===== src/rtl/stream_mux_arb.sv =====
// stream_mux_arb: N-channel valid/ready stream multiplexer with a registered output stage,
// fixed select (MODE 0) or round-robin (MODE 1). Define STREAM_MUX_ARB_LAST_EN for packet locking.
module stream_mux_arb #(
  parameter int WIDTH = 32,
  parameter int N     = 8,
  parameter int SEL_W = 3,
  parameter int MODE  = 0
) (
  input  logic               clk,
  input  logic               rst,
  input  logic [SEL_W-1:0]   sel,
  input  logic [N-1:0]       in_valid,
  output logic [N-1:0]       in_ready,
  input  logic [N*WIDTH-1:0] in_data,
`ifdef STREAM_MUX_ARB_LAST_EN
  input  logic [N-1:0]       in_last,
  output logic               out_last,
`endif
  output logic               out_valid,
  input  logic               out_ready,
  output logic [WIDTH-1:0]   out_data,
  output logic [SEL_W-1:0]   out_id
);

  logic             load;
  logic             grant_vld;
  logic [SEL_W-1:0] grant;
  logic [WIDTH-1:0] grant_data;
  logic             xfer;
  logic             xfer_last;
  logic [SEL_W-1:0] rr_ptr;
  logic [SEL_W-1:0] rr_grant;
  logic             rr_found;

`ifdef STREAM_MUX_ARB_LAST_EN
  logic             locked;
  logic [SEL_W-1:0] lock_id;
`endif

  function automatic int rr_idx(input logic [SEL_W-1:0] base, input int k);
    int s;
    s = int'(base) + k;
    return (s >= N) ? s - N : s;
  endfunction

  // Reset also blocks acceptance so no upstream beat is consumed and then discarded.
  assign load = !rst && (!out_valid || out_ready);

  // NOTE: every variable written in always_comb gets a default first, so no path infers a latch.
  always_comb begin
    rr_found = 1'b0;
    rr_grant = '0;
    for (int k = 0; k < N; k++) begin
      if (!rr_found && in_valid[rr_idx(rr_ptr, k)]) begin
        rr_found = 1'b1;
        rr_grant = SEL_W'(rr_idx(rr_ptr, k));
      end
    end
  end

  always_comb begin
    grant     = '0;
    grant_vld = 1'b0;
    if (MODE == 0) begin
      grant     = sel;
      grant_vld = (int'(sel) < N);
    end else begin
      grant     = rr_grant;
      grant_vld = rr_found;
    end
`ifdef STREAM_MUX_ARB_LAST_EN
    if (locked) begin
      grant     = lock_id;
      grant_vld = 1'b1;
    end
`endif
  end

  always_comb begin
    in_ready   = '0;
    grant_data = '0;
    for (int i = 0; i < N; i++) begin
      if (grant == SEL_W'(i)) begin
        in_ready[i] = load && grant_vld;
        grant_data  = in_data[i*WIDTH +: WIDTH];
      end
    end
  end

  assign xfer = |(in_valid & in_ready);

`ifdef STREAM_MUX_ARB_LAST_EN
  assign xfer_last = |(in_valid & in_ready & in_last);
`else
  // Without packet framing every beat is its own packet.
  assign xfer_last = 1'b1;
`endif

  // NOTE: sequential state uses non-blocking assignments so all registers update from the same pre-edge values.
  always_ff @(posedge clk) begin
    if (rst) begin
      out_valid <= 1'b0;
      out_data  <= '0;
      out_id    <= '0;
      rr_ptr    <= '0;
    end else begin
      if (load) out_valid <= xfer;
      if (xfer) begin
        out_data <= grant_data;
        out_id   <= grant;
      end
      if (MODE != 0 && xfer && xfer_last)
        rr_ptr <= (grant == SEL_W'(N - 1)) ? '0 : grant + 1'b1;
    end
  end

`ifdef STREAM_MUX_ARB_LAST_EN
  always_ff @(posedge clk) begin
    if (rst) begin
      locked   <= 1'b0;
      lock_id  <= '0;
      out_last <= 1'b0;
    end else if (xfer) begin
      out_last <= xfer_last;
      locked   <= !xfer_last;
      lock_id  <= grant;
    end
  end
`endif

endmodule


===== config.mk =====
export PLATFORM = ihp-sg13g2
export DESIGN_NAME = stream_mux_arb
export DESIGN_NICKNAME = d
export VERILOG_FILES = /design/src/rtl/stream_mux_arb.sv
export SDC_FILE = /design/constraint.sdc
export NUM_CORES = 1
export LEC_CHECK = 0
export BUFFER_PORTS_ARGS = -buffer_cell sg13g2_buf_2
export CAP_MARGIN = 20
export CORE_MARGIN = 22
export CORE_UTILIZATION = 48
export DETAILED_ROUTE_END_ITERATION = 8
export HOLD_SLACK_MARGIN = 0.15
export PLACE_DENSITY = 0.95
export REMOVE_ABC_BUFFERS = 1
export SLEW_MARGIN = 15
export SYNTH_ARGS = -nofsm -noshare
export SYNTH_HDL_FRONTEND = slang
export SYNTH_SLANG_ARGS = --single-unit

===== constraint.sdc =====
create_clock -name clk -period 2.99 [get_ports clk]
set_input_delay 0.7475 -clock clk [delete_from_list [all_inputs] [get_ports clk]]
set_output_delay 0.7475 -clock clk [all_outputs]
set_load 0.01 [all_outputs]

# Yosys cells after proc, flatten, opt, wreduce, memory -nomap -nowiden
# Index checks and enable logic that the tools add are counted.
# classes
n_eq_ne,7
mux,16
bitwise,1
n_reduce_logical,6
# ops
cell,count
$mux 32,8
$eq 3x3->1 const B,4
$and 8x8->8,1
$mux 1,8
$reduce_or 8->1,1
$eq 3x2->1 const B,2
$eq 3x1->1 const B,1
$logic_not 3->1,1
$logic_not 1->1,2
$logic_and 1x1->1,1
$logic_or 1x1->1,1
# totals
ff_bits,36
output_inout_bits,44
word_cells,33

# Longest topological paths before layout
# Gate-level depths: netlist of run 1.
# logic_depth
depth_word,9
depth_mapped,9
depth_no_buf,5

# Worst setup path before layout of run 1
# Ideal clock, no wire load.
# synth_path
kind,input -> output
start,input sel[0]
end,output in_ready[1]
arrival_ns,1.436
required_time_ns,2.243
path_slack_ns,0.807
cell_stages,6
path_buffers,4
cell_sequence,buf_8 buf_4 buf_4 buf_2 nand2_1 nor3_1
# synth_between
elab_chain_len,2
# synth_lines
element,line,rtl
from (decl),11,"input logic [SEL_W-1:0] sel,"
$eq 3x1->1,83,if (grant == SEL_W'(i)) begin
$mux 1,83,
to (decl),13,"output logic [N-1:0] in_ready,"
# No other way between the ends.

# Worst setup path after layout of run 1
# Ends and elaborated chain as after synthesis.

==> summary.txt, run 1 <==
# fillers - 697
CP Launch Type - input pin
Slew @ Worst Pin - 0.510 ns
sequential fraction of the synthesis area - 25.8%
first-pass GRT wire length - 38.3 mm
CTS Sinks - 36
DRT iter0 DRCs - 382
Slew Limit Headroom - 79.7%
worst setup path end - in_ready[1]
final setup TNS - 0 ns
die height - 163 microns
largest net degree at the start of global routing - 9
Worst EP required - 2.24 ns
Worst IR Drop VDD - 3.74 mV
Leakage - 325 nW
H-tree depth - 3
CTS-repair resized insts - 0
# hold bufs at CTS - 0
CTS Buf Count - 9
crit path max fanout - 8
drt pass-1 iters - 4
commonest non-fill, non-tap cell in the layout - buf_2
IO Port Bufs - 313
Clock transition at path regs - 0.04 ns
reg2reg end - out_data[20]$_SDFFE_PP0P_
share of cells above drive strength 1 - 43.5%
Initial Util - 48.9%
Final Hold Fails - 0
Area after DPL - 9700 sq um
Setup crit start - sel[0]
num rows - 31
Netlist cell types - 30
nets - 1082
pins over their fanout limit - 0
Final Setup Violations - 0
Wirelength per Cell - 33.4 microns
hold_ws - 0.291 ns
post-route minimum period - 2.37 ns
number of synthesized register bits - 36
initial antenna violation count - 0
FF-to-FF Start - out_valid$_SDFFE_PP0P_
vias in the first global route - 4927
Antenna Cells - 0
Crit-path slowest cell - buf_1
commonest cells after routing, fill and taps aside - buf_2 (313), buf_1 (61), mux2_1 (54)
Final Max Slew Viols - 0
number of max-cap violations - 0
I/O pin cnt - 314
Synth Instances - 438
# DRC - 0
Cell Pwr Density - 141 nW/um^2
Worst Skew - 0.00398 ns
Worst Hold Class - reg -> reg
Crit. End Element - output pin
Clock Latency Late Sink - 0.23 ns
classification of the worst setup path - in -> out
TritonCTS clock tree - done
outcome - finished clean
r2r setup slk - 1.59 ns
unrepaired setup endpoints after global routing - false
CP arrival - 1.62 ns
Core Area - 13900 sq um
DR vias - 4922
Final Cycle Share - 79.3%
hold path startpoint - out_id[0]$_SDFFE_PP0P_
crit-path cells - buf_2 > buf_1 > buf_1 > nand2_1 > nor3_1 > buf_2
die width - 163 microns
GRT overflow - 0
HPWL Detailed - 23.8 mm
Area growth, synth to finish - 44.3%
WL final - 27.2 mm
f_max - 0.422 GHz
Design Area, Final - 9850 sq um
GPL Wtd Cong - 0.633
Worst R2R Path Depth - 6
CP max stage delay - 0.22 ns
Post-CTS Setup Repair Bufs - 0
clock tree buffer depth - 2
Tapcells - 0
GRT Util Overall - 13.3%
YS warnings - 1
Avg Cell Area, Syn - 15.6 sq um
root buffer cell - buf_4
via/cell ratio - 6.05
Mapped Area - 6830 sq um
Die ar. - 26700 sq um
Routed Antenna Nets - 0
==> per-stage QoR <==
step / std cells / total power, mW / setup slack [ns] / utilization, %
floorplan: 427 / 0.908 / 0.797 / -
global placement: 801 / 1.14 / 0.680 / 69.5
detailed placement: 801 / 1.16 / 0.598 / 69.5
CTS: 814 / 1.39 / 0.621 / 70.6
global route: 814 / 1.45 / 0.522 / 70.6
finish: 814 / 1.39 / 0.620 / 70.6
==> worst max-delay path: cells and delay by family <==
family	cells	cell delay [ns]
buf+inv	4	0.63
simple gates	2	0.25
==> worst min-delay path by stage <==
| stage | cells after the start | to | slack, ns |
|---|---|---|---|
| 3_3_place_gp | 2 | out_id[2]$_SDFFE_PP0P_ | 0.28 |
| 3_5_place_dp | 2 | out_id[0]$_SDFFE_PP0P_ | 0.28 |
| 2_1_floorplan | 2 | out_id[0]$_SDFFE_PP0P_ | 0.29 |
| 6_report | 2 | out_id[0]$_SDFFE_PP0P_ | 0.29 |
| 4_1_cts | 2 | out_id[0]$_SDFFE_PP0P_ | 0.29 |
| 5_1_grt | 2 | out_data[16]$_SDFFE_PP0P_ | 0.31 |
==> flip-flops by register name, summed over array words and instances, names as in the netlist <==
signal,flops
out_data,32
out_id,3
out_valid,1
==> logic make-up (layout without fill, tap and decap cells) <==
family	count (synthesis)	after routing	share of synthesized area [%]
muxes	71	71	23.8
buffers and inverters	50	391	10.1
other	1	36	0.106
DFF	36	36	25.8
AOI/OAI and AO/OA	154	154	24.0
and+or+nand+nor	126	126	16.2
==> routing by layer <==
layer	GRT usage, %	share of wire (%)	wire length [microns]	vias to the layer above
Metal5	0	0.029	8	-
Metal1	-	-	-	2402
Metal3	18.5	40	10800	224
Metal2	36.5	55	14900	2294
Metal4	0.554	5.6	1520	2
==> final cells by class <==
| type | instances | area, sq um | area share [%] |
|---|---|---|---|
| clock buffer | 9 | 131 | 1.33 |
| clock inverter | 4 | 21.8 | 0.221 |
| inverter | 4 | 23.6 | 0.239 |
| multi-input combinational | 351 | 4370 | 44.3 |
| sequential | 36 | 1760 | 17.9 |
| tie | 36 | 261 | 2.65 |
| timing repair buffer | 374 | 3280 | 33.3 |
==> power by group <==
part	switching, mW	internal (mW)
Sequential	0.0143	0.700
Clock	0.119	0.114
Combinational	0.208	0.233
==> synth_stat cells, drive strengths merged <==
cell     n  share of area, %
a221oi  22               4.7
a21oi   53               7.8
buf     46               9.7
a22oi   35               5.6
nor2b   25               3.4
inv      4              0.35
mux2    54                14
dfrbpq  36                26
nand3b   1              0.19
nor4     1              0.16
nand4    1              0.16
nor2    21               2.3
nand3   14               1.9
mux4    17               9.5
o21ai   43               5.7
nand2   47               5.9
nand2b   5              0.66
tiehi    1              0.11
a21o     1              0.19
and2     6              0.80
nor3     5              0.66
Power figures use the tool's default switching activity.
==> run 2: changes to the inputs <==
- ABC_AREA: not set -> 1
- CORE_UTILIZATION: 48 -> 43
- PLACE_DENSITY: 0.95 -> 0.92
- clock period: 2.99 -> 2.3 ns (I/O delays scaled with it)
==> run 2 against run 1 <==
Non-clock buffer count is 5 higher. Clock skew is 0.0015 ns higher. Synthesized cell count is 27% higher. Area after synthesis is 6.2% lower. Design area is 2.0% lower. Sequential share of layout area is 0.37 points higher. Die area is 3.4% higher. First-iteration DRC count is 22% lower. Clock power is 29% higher. Final cell count is 15% higher. Worst hold slack better by 0.019 ns. Combinational power is 27% higher. Critical path type unchanged. Largest cell class unchanged.
==> summary.txt, run 2 <==
outcome - finished clean
commonest cells after routing, fill and taps aside - buf_2 (316), nand2_1 (158), a22oi_1 (94)
biggest regs - out_data: 32 flops, out_id: 3 flops, out_valid: 1 flops
unrepaired setup endpoints after global routing - false
CTS Buf Count - 9 (unchanged)
hold path startpoint - out_id[0]$_SDFFE_PP0P_
register area - 1760 sq um (unchanged)
Yosys top cell area share - 27.6% (+1.7 points)
sw frac - 24.7% (+0.15 points)
internal power - 1.36 mW (+30%)
# hold bufs at CTS - 0 (unchanged)
Seq pwr share - 52.4% (+1.0 points)
final setup TNS - 0 ns (unchanged)
crit path max fanout - 8 (unchanged)
pins over their fanout limit - 0 (unchanged)
Worst IR Drop VDD - 7.02 mV (+88%)
nets - 1203 (+11%)
Mapped Area - 6400 sq um (-6.2%)
# fillers - 854 (+23%)
f_max - 0.526 GHz
max FFs per register - 32 (unchanged)
reg2reg end - out_data[5]$_SDFFE_PP0P_
Clock transition at path regs - 0.04 ns (about the same)
fraction of the mapped netlist area in simple logic gates - 44.6% (+28 points)
Slew @ Worst Pin - 0.239 ns (-0.271 ns)
Clock Power Share - 16.6% (-0.2 points)
GRT busiest layer - Metal2
CP Launch Type - input pin
GRT Util Overall - 12.1% (-1.2 points)
combinational share of power - 31.0% (-0.8 points)
Synth Instances - 556 (+27%)
most frequent cell after synthesis - nand2_1
Avg Cell Area, Syn - 11.5 sq um (-26%)
CP arrival - 1.33 ns (-0.29 ns)
I/O pin cnt - 314 (unchanged)
WHS Path Cells - 2 (unchanged)
main combinational cell family by area after synthesis - simple AND/OR/NAND/NOR gates
die width - 166 microns (+1.7%)
grt Metal2 use - 28.0% (-8.5 points)
IO Port Bufs - 313 (unchanged)
CTS Sinks - 36 (unchanged)
CTS-repair resized insts - 0 (unchanged)
Initial Util - 43.4% (-5.5 points)
Final Hold Fails - 0 (unchanged)
top_reg_cell synth - dfrbpq_1
Worst Skew - 0.00549 ns (+0.00151 ns)
commonest non-fill, non-tap cell in the layout - buf_2
Post-CTS Setup Repair Bufs - 0 (unchanged)
most frequent cells after synthesis - nand2_1 (158), a22oi_1 (94), nand3_1 (38)
Die ar. - 27600 sq um (+3.4%)
clock tree buffer depth - 2 (unchanged)
HPWL Detailed - 22.5 mm (-5.4%)
die height - 166 microns (+1.7%)
Core Area - 14700 sq um (+5.7%)
classification of the worst setup path - in -> out
Final Util - 65.4% (-5.2 points)
Routed Antenna Nets - 0 (unchanged)
share of cells above drive strength 1 - 40.5% (-3.0 points)
fin cells - 935 (+15%)
DRT iter0 DRCs - 298 (-22%)
number of synthesized register bits - 36 (unchanged)
Slew Limit Headroom - 90.5% (+11 points)
WHS Endpoint - out_id[0]$_SDFFE_PP0P_
GPL Wtd Cong - 0.661 (+4.3%)
xor/xnor cell area share of the yosys netlist - 0% (unchanged)
initial antenna violation count - 0 (unchanged)
post-route minimum period - 1.90 ns
Worst Hold Class - reg -> reg
largest net degree at the start of global routing - 9 (unchanged)
Wirelength per Cell - 27.5 microns (-18%)
Worst R2R Path Depth - 10 (+4)
H-tree depth - 3 (unchanged)
# DRC - 0 (unchanged)
DR vias - 5051 (+2.6%)
vias in the first global route - 4956 (+0.59%)
Antenna Cells - 0 (unchanged)
Metal3 Use GR - 21.0% (+2.6 points)
FF-to-FF Start - out_valid$_SDFFE_PP0P_
Cell Pwr Density - 188 nW/um^2 (+33%)
area of the multi-input gates - 3900 sq um (-11%)
switching power - 0.448 mW (+31%)
sequential fraction of the synthesis area - 27.6% (+1.7 points)
Tapcells - 0 (unchanged)
number of max-cap violations - 0 (unchanged)
Metal4 GRT Util - 0% (-0.55 points)
Synth area leader - dfrbpq_1
Netlist cell types - 21 (-30%)
Crit. End Element - output pin
root buffer cell - buf_4
Largest Register - out_data
first-pass GRT wire length - 37.2 mm (-2.9%)
via/cell ratio - 5.40 (-11%)
Design Power - 1.81 mW (+30%)
Leakage - 376 nW (+15%)
YS warnings - 1 (unchanged)
GRT overflow - 0 (unchanged)
Clock Latency Late Sink - 0.22 ns (about the same)
Final Cycle Share - 82.7%
Final Max Slew Viols - 0 (unchanged)
placed cells - 922 (+15%)
drt pass-1 iters - 4 (unchanged)
TritonCTS clock tree - done
Final Setup Violations - 0 (unchanged)
post-synthesis mux area share - 0% (-24 points)
WL final - 25.7 mm (-5.4%)
r2r setup slk - 0.85 ns (-0.74 ns)
num rows - 32 (+3.2%)
post-synthesis compound-gate area fraction - 16.4% (-7.6 points)
synth top area cells - dfrbpq_1 (28%), nand2_1 (18%), a22oi_1 (16%)
Area growth, synth to finish - 50.8%
Worst EP required - 1.73 ns (-0.51 ns)
## run 2: cell count changes after synthesis, sizes merged, moves of 13 or more
cell,delta
a21oi,-50
a221oi,-22
a22oi,+59
inv,+34
mux2,-54
mux4,-17
nand2,+144
nand3,+24
nand4,+16
nor2,+21
nor2b,+13
o21ai,-43
## run 2: worst max path at each step
stage / from / to / slack (ns) / cells after the start
after floorplan: sel[0] / out_data[18]$_SDFFE_PP0P_ / -0.07 / 9
after global placement: sel[1] / out_data[20]$_SDFFE_PP0P_ / 0.40 / 11
after detailed placement: sel[0] / out_data[18]$_SDFFE_PP0P_ / 0.36 / 12
after CTS: out_ready / in_ready[1] / 0.41 / 8
after global routing: out_ready / in_ready[3] / 0.32 / 8
final: out_ready / in_ready[3] / 0.40 / 8
## run 2: worst max-delay path, cell delays in order
cell and delay [ns]:
buf_2 0.06, inv_2 0.03, a21oi_1 0.08, buf_1 0.17, buf_1 0.12, inv_1 0.10, nor2b_1 0.09, buf_2 0.11
## run 2: kinds of logic after synthesis
kind of cell / after synthesis
DFF: 36
and+or+nand+nor: 336
buffers and inverters: 86
other: 1
AOI/OAI and AO/OA: 97
## run 2: area by class of cell
cell class | count | share of cell area (%)
Sequential cell | 36 | 18.3
Clock inverter | 4 | 0.226
Clock buffer | 9 | 1.35
Inverter | 38 | 2.24
Timing Repair Buffer | 379 | 34.8
Tie cell | 36 | 2.71
Multi-Input combinational cell | 433 | 40.4
## run 2: power groups by stage
stage          clock network, mW  logic, mW  registers, mW
5_1_grt                    0.330      0.613          0.951
6_report                   0.301      0.561          0.948
3_3_place_gp                   0      0.547          0.956
3_5_place_dp                   0      0.556          0.958
2_1_floorplan                  0      0.246          0.969
4_1_cts                    0.305      0.558          0.948
## run 2: per-stage QoR
| stage | hold WS, ns | setup WS, ns | area [sq um] |
|---|---|---|---|
| after floorplan | 0.296 | -0.0667 | 6140 |
| after global placement | 0.303 | 0.398 | 9500 |
| after detailed placement | 0.296 | 0.362 | 9500 |
| after CTS | 0.310 | 0.409 | 9650 |
| after global routing | 0.333 | 0.321 | 9650 |
| final | 0.309 | 0.397 | 9650 |
## run 2: layer usage
metal / routed length, microns / share of wire, % / up-vias
Metal4: 1010 / 3.9 / 6
Metal2: 11900 / 46 / 2237
Metal5: 72 / 0.28 / -
Metal3: 12700 / 49 / 187
Metal1: - / - / 2621
==> run 3: changes to the inputs <==
- clock period: 2.3 -> 1.8 ns (I/O delays scaled with it)
==> run 3 against run 2 <==
Critical path depth decreased by 2. Design area up 1.8%. Routed wire length barely moved. Final cell count is 1.6% higher. Non-clock buffer count grew 15. Combinational power rose by 30%. Via count fell by 0.14%. Highest routed layer unchanged. Die area unchanged. Utilization up 1.2 points.
==> summary.txt, run 3 (same netlist as run 2, synthesis figures left out) <==
GRT Util Overall - 12.1% (+0.021 points)
Worst IR Drop VDD - 11.0 mV (+57%)
WL Metal4 - 990 microns (-1.5%)
Slew Limit Headroom - 91.5% (+1.1 points)
Routed Antenna Nets - 0 (unchanged)
DRT iter0 DRCs - 346 (+16%)
num rows - 32 (unchanged)
Final Util - 66.6% (+1.2 points)
largest net degree at the start of global routing - 9 (unchanged)
f_max - 0.619 GHz
WL final - 25.7 mm (about the same)
Leakage - 366 nW (-2.5%)
nets - 1218 (+1.2%)
CP Launch Type - input pin
root buffer cell - buf_4
first-pass GRT wire length - 37.0 mm (-0.64%)
DR vias - 5044 (-0.14%)
Final Cycle Share - 89.8%
Final Hold Fails - 0 (unchanged)
TritonCTS clock tree - done
Final Setup Violations - 0 (unchanged)
register area - 1760 sq um (unchanged)
Top Metal Used - Metal5
# hold bufs at CTS - 0 (unchanged)
classification of the worst setup path - in -> out
Slew @ Worst Pin - 0.212 ns (-0.0266 ns)
Area growth, synth to finish - 53.5%
hold_ws - 0.296 ns (-0.0129 ns)
die height - 166 microns (unchanged)
GPL Wtd Cong - 0.654 (-0.95%)
clock tree buffer depth - 2 (unchanged)
area of the multi-input gates - 3900 sq um (unchanged)
die width - 166 microns (unchanged)
Tapcells - 0 (unchanged)
post-route minimum period - 1.62 ns
CTS Buf Count - 9 (unchanged)
Crit. End Element - output pin
Post-CTS Setup Repair Bufs - 0 (unchanged)
Initial Util - 43.4% (unchanged)
Final Max Slew Viols - 0 (unchanged)
max FFs per register - 32 (unchanged)
pins over their fanout limit - 0 (unchanged)
H-tree depth - 3 (unchanged)
CTS Sinks - 36 (unchanged)
# DRC - 0 (unchanged)
HPWL Detailed - 22.6 mm (+0.34%)
initial antenna violation count - 0 (unchanged)
via/cell ratio - 5.31 (-1.7%)
biggest regs - out_data: 32 flops, out_id: 3 flops, out_valid: 1 flops
commonest non-fill, non-tap cell in the layout - buf_2
routed wl Metal3 - 12.9 mm (+1.7%)
drt pass-1 iters - 4 (unchanged)
Core Area - 14700 sq um (unchanged)
Worst Hold Class - reg -> reg
commonest cells after routing, fill and taps aside - buf_2 (327), nand2_1 (158), a22oi_1 (94)
Antenna Cells - 0 (unchanged)
# fillers - 842 (-1.4%)
Clock Latency Late Sink - 0.23 ns (about the same)
Largest Register - out_data
I/O pin cnt - 314 (unchanged)
outcome - finished clean
crit path max fanout - 7 (-1)
GRT overflow - 0 (unchanged)
CTS-repair resized insts - 0 (unchanged)
unrepaired setup endpoints after global routing - false
IO Port Bufs - 313 (unchanged)
Die ar. - 27600 sq um (unchanged)
vias in the first global route - 4940 (-0.32%)
share of cells above drive strength 1 - 41.4% (+0.83 points)
Metal2 wire length - 11.8 mm (-1.1%)
Cell Pwr Density - 237 nW/um^2 (+26%)
Worst Skew - 0.00268 ns (-0.00280 ns)
Wirelength per Cell - 27.1 microns (-1.5%)
CP arrival - 1.17 ns (-0.16 ns)
number of max-cap violations - 0 (unchanged)
Worst EP required - 1.35 ns (-0.38 ns)
Clock transition at path regs - 0.04 ns (about the same)
==> run 3: changes by cell type in the layout (fill, tap and decap cells not counted), sizes merged <==
cell / before / now
buf: 388 / 403
==> run 3: layer usage <==
metal / vias up / GRT usage [%]
Metal1: 2650 / -
Metal2: 2227 / 27.9
Metal3: 165 / 21.2
Metal4: 2 / 0
Metal5: - / 0
==> run 3: power by group <==
group	switching [mW]	internal, mW
sequential	0.0226	1.19
combinational	0.356	0.374
clock	0.200	0.190
total	0.579	1.75
==> run 3: layout make-up <==
type	count	area share, %
Multi-Input combinational cell	433	39.7
Inverter	38	2.20
Clock inverter	4	0.222
Timing Repair Buffer	394	35.9
Clock buffer	9	1.33
Tie cell	36	2.66
Sequential cell	36	17.9
==> run 3: stage by stage <==
stage | instance area (sq um) | setup TNS (ns) | setup slack, ns | total power, mW | std cells
final | 9830 | 0 | 0.183 | 2.33 | 950
after CTS | 9830 | 0 | 0.191 | 2.34 | 950
after detailed placement | 9680 | 0 | 0.102 | 1.95 | 937
after floorplan | 6140 | -14.95 | -0.442 | 1.55 | 543
after global routing | 9830 | 0 | 0.140 | 2.45 | 950
after global placement | 9680 | 0 | 0.174 | 1.93 | 937
==> run 3: path summary, 6_finish.rpt <==
path / start / end / slack, ns / depth (start not counted)
worst max-delay path: sel[1] / in_ready[7] / 0.18 / 6
worst min-delay path: out_id[0]$_SDFFE_PP0P_ / out_id[0]$_SDFFE_PP0P_ / 0.30 / 2
worst max register to register: out_valid$_SDFFE_PP0P_ / out_data[31]$_SDFFE_PP0P_ / 0.48 / 10
worst min register to register: out_id[0]$_SDFFE_PP0P_ / out_id[0]$_SDFFE_PP0P_ / 0.30 / 2
==> run 3: critical path, stage by stage <==
cell     delay, ns
buf_2         0.11
nand2_2       0.09
nor2_2        0.11
buf_1         0.17
nor2b_1       0.14
buf_2         0.10
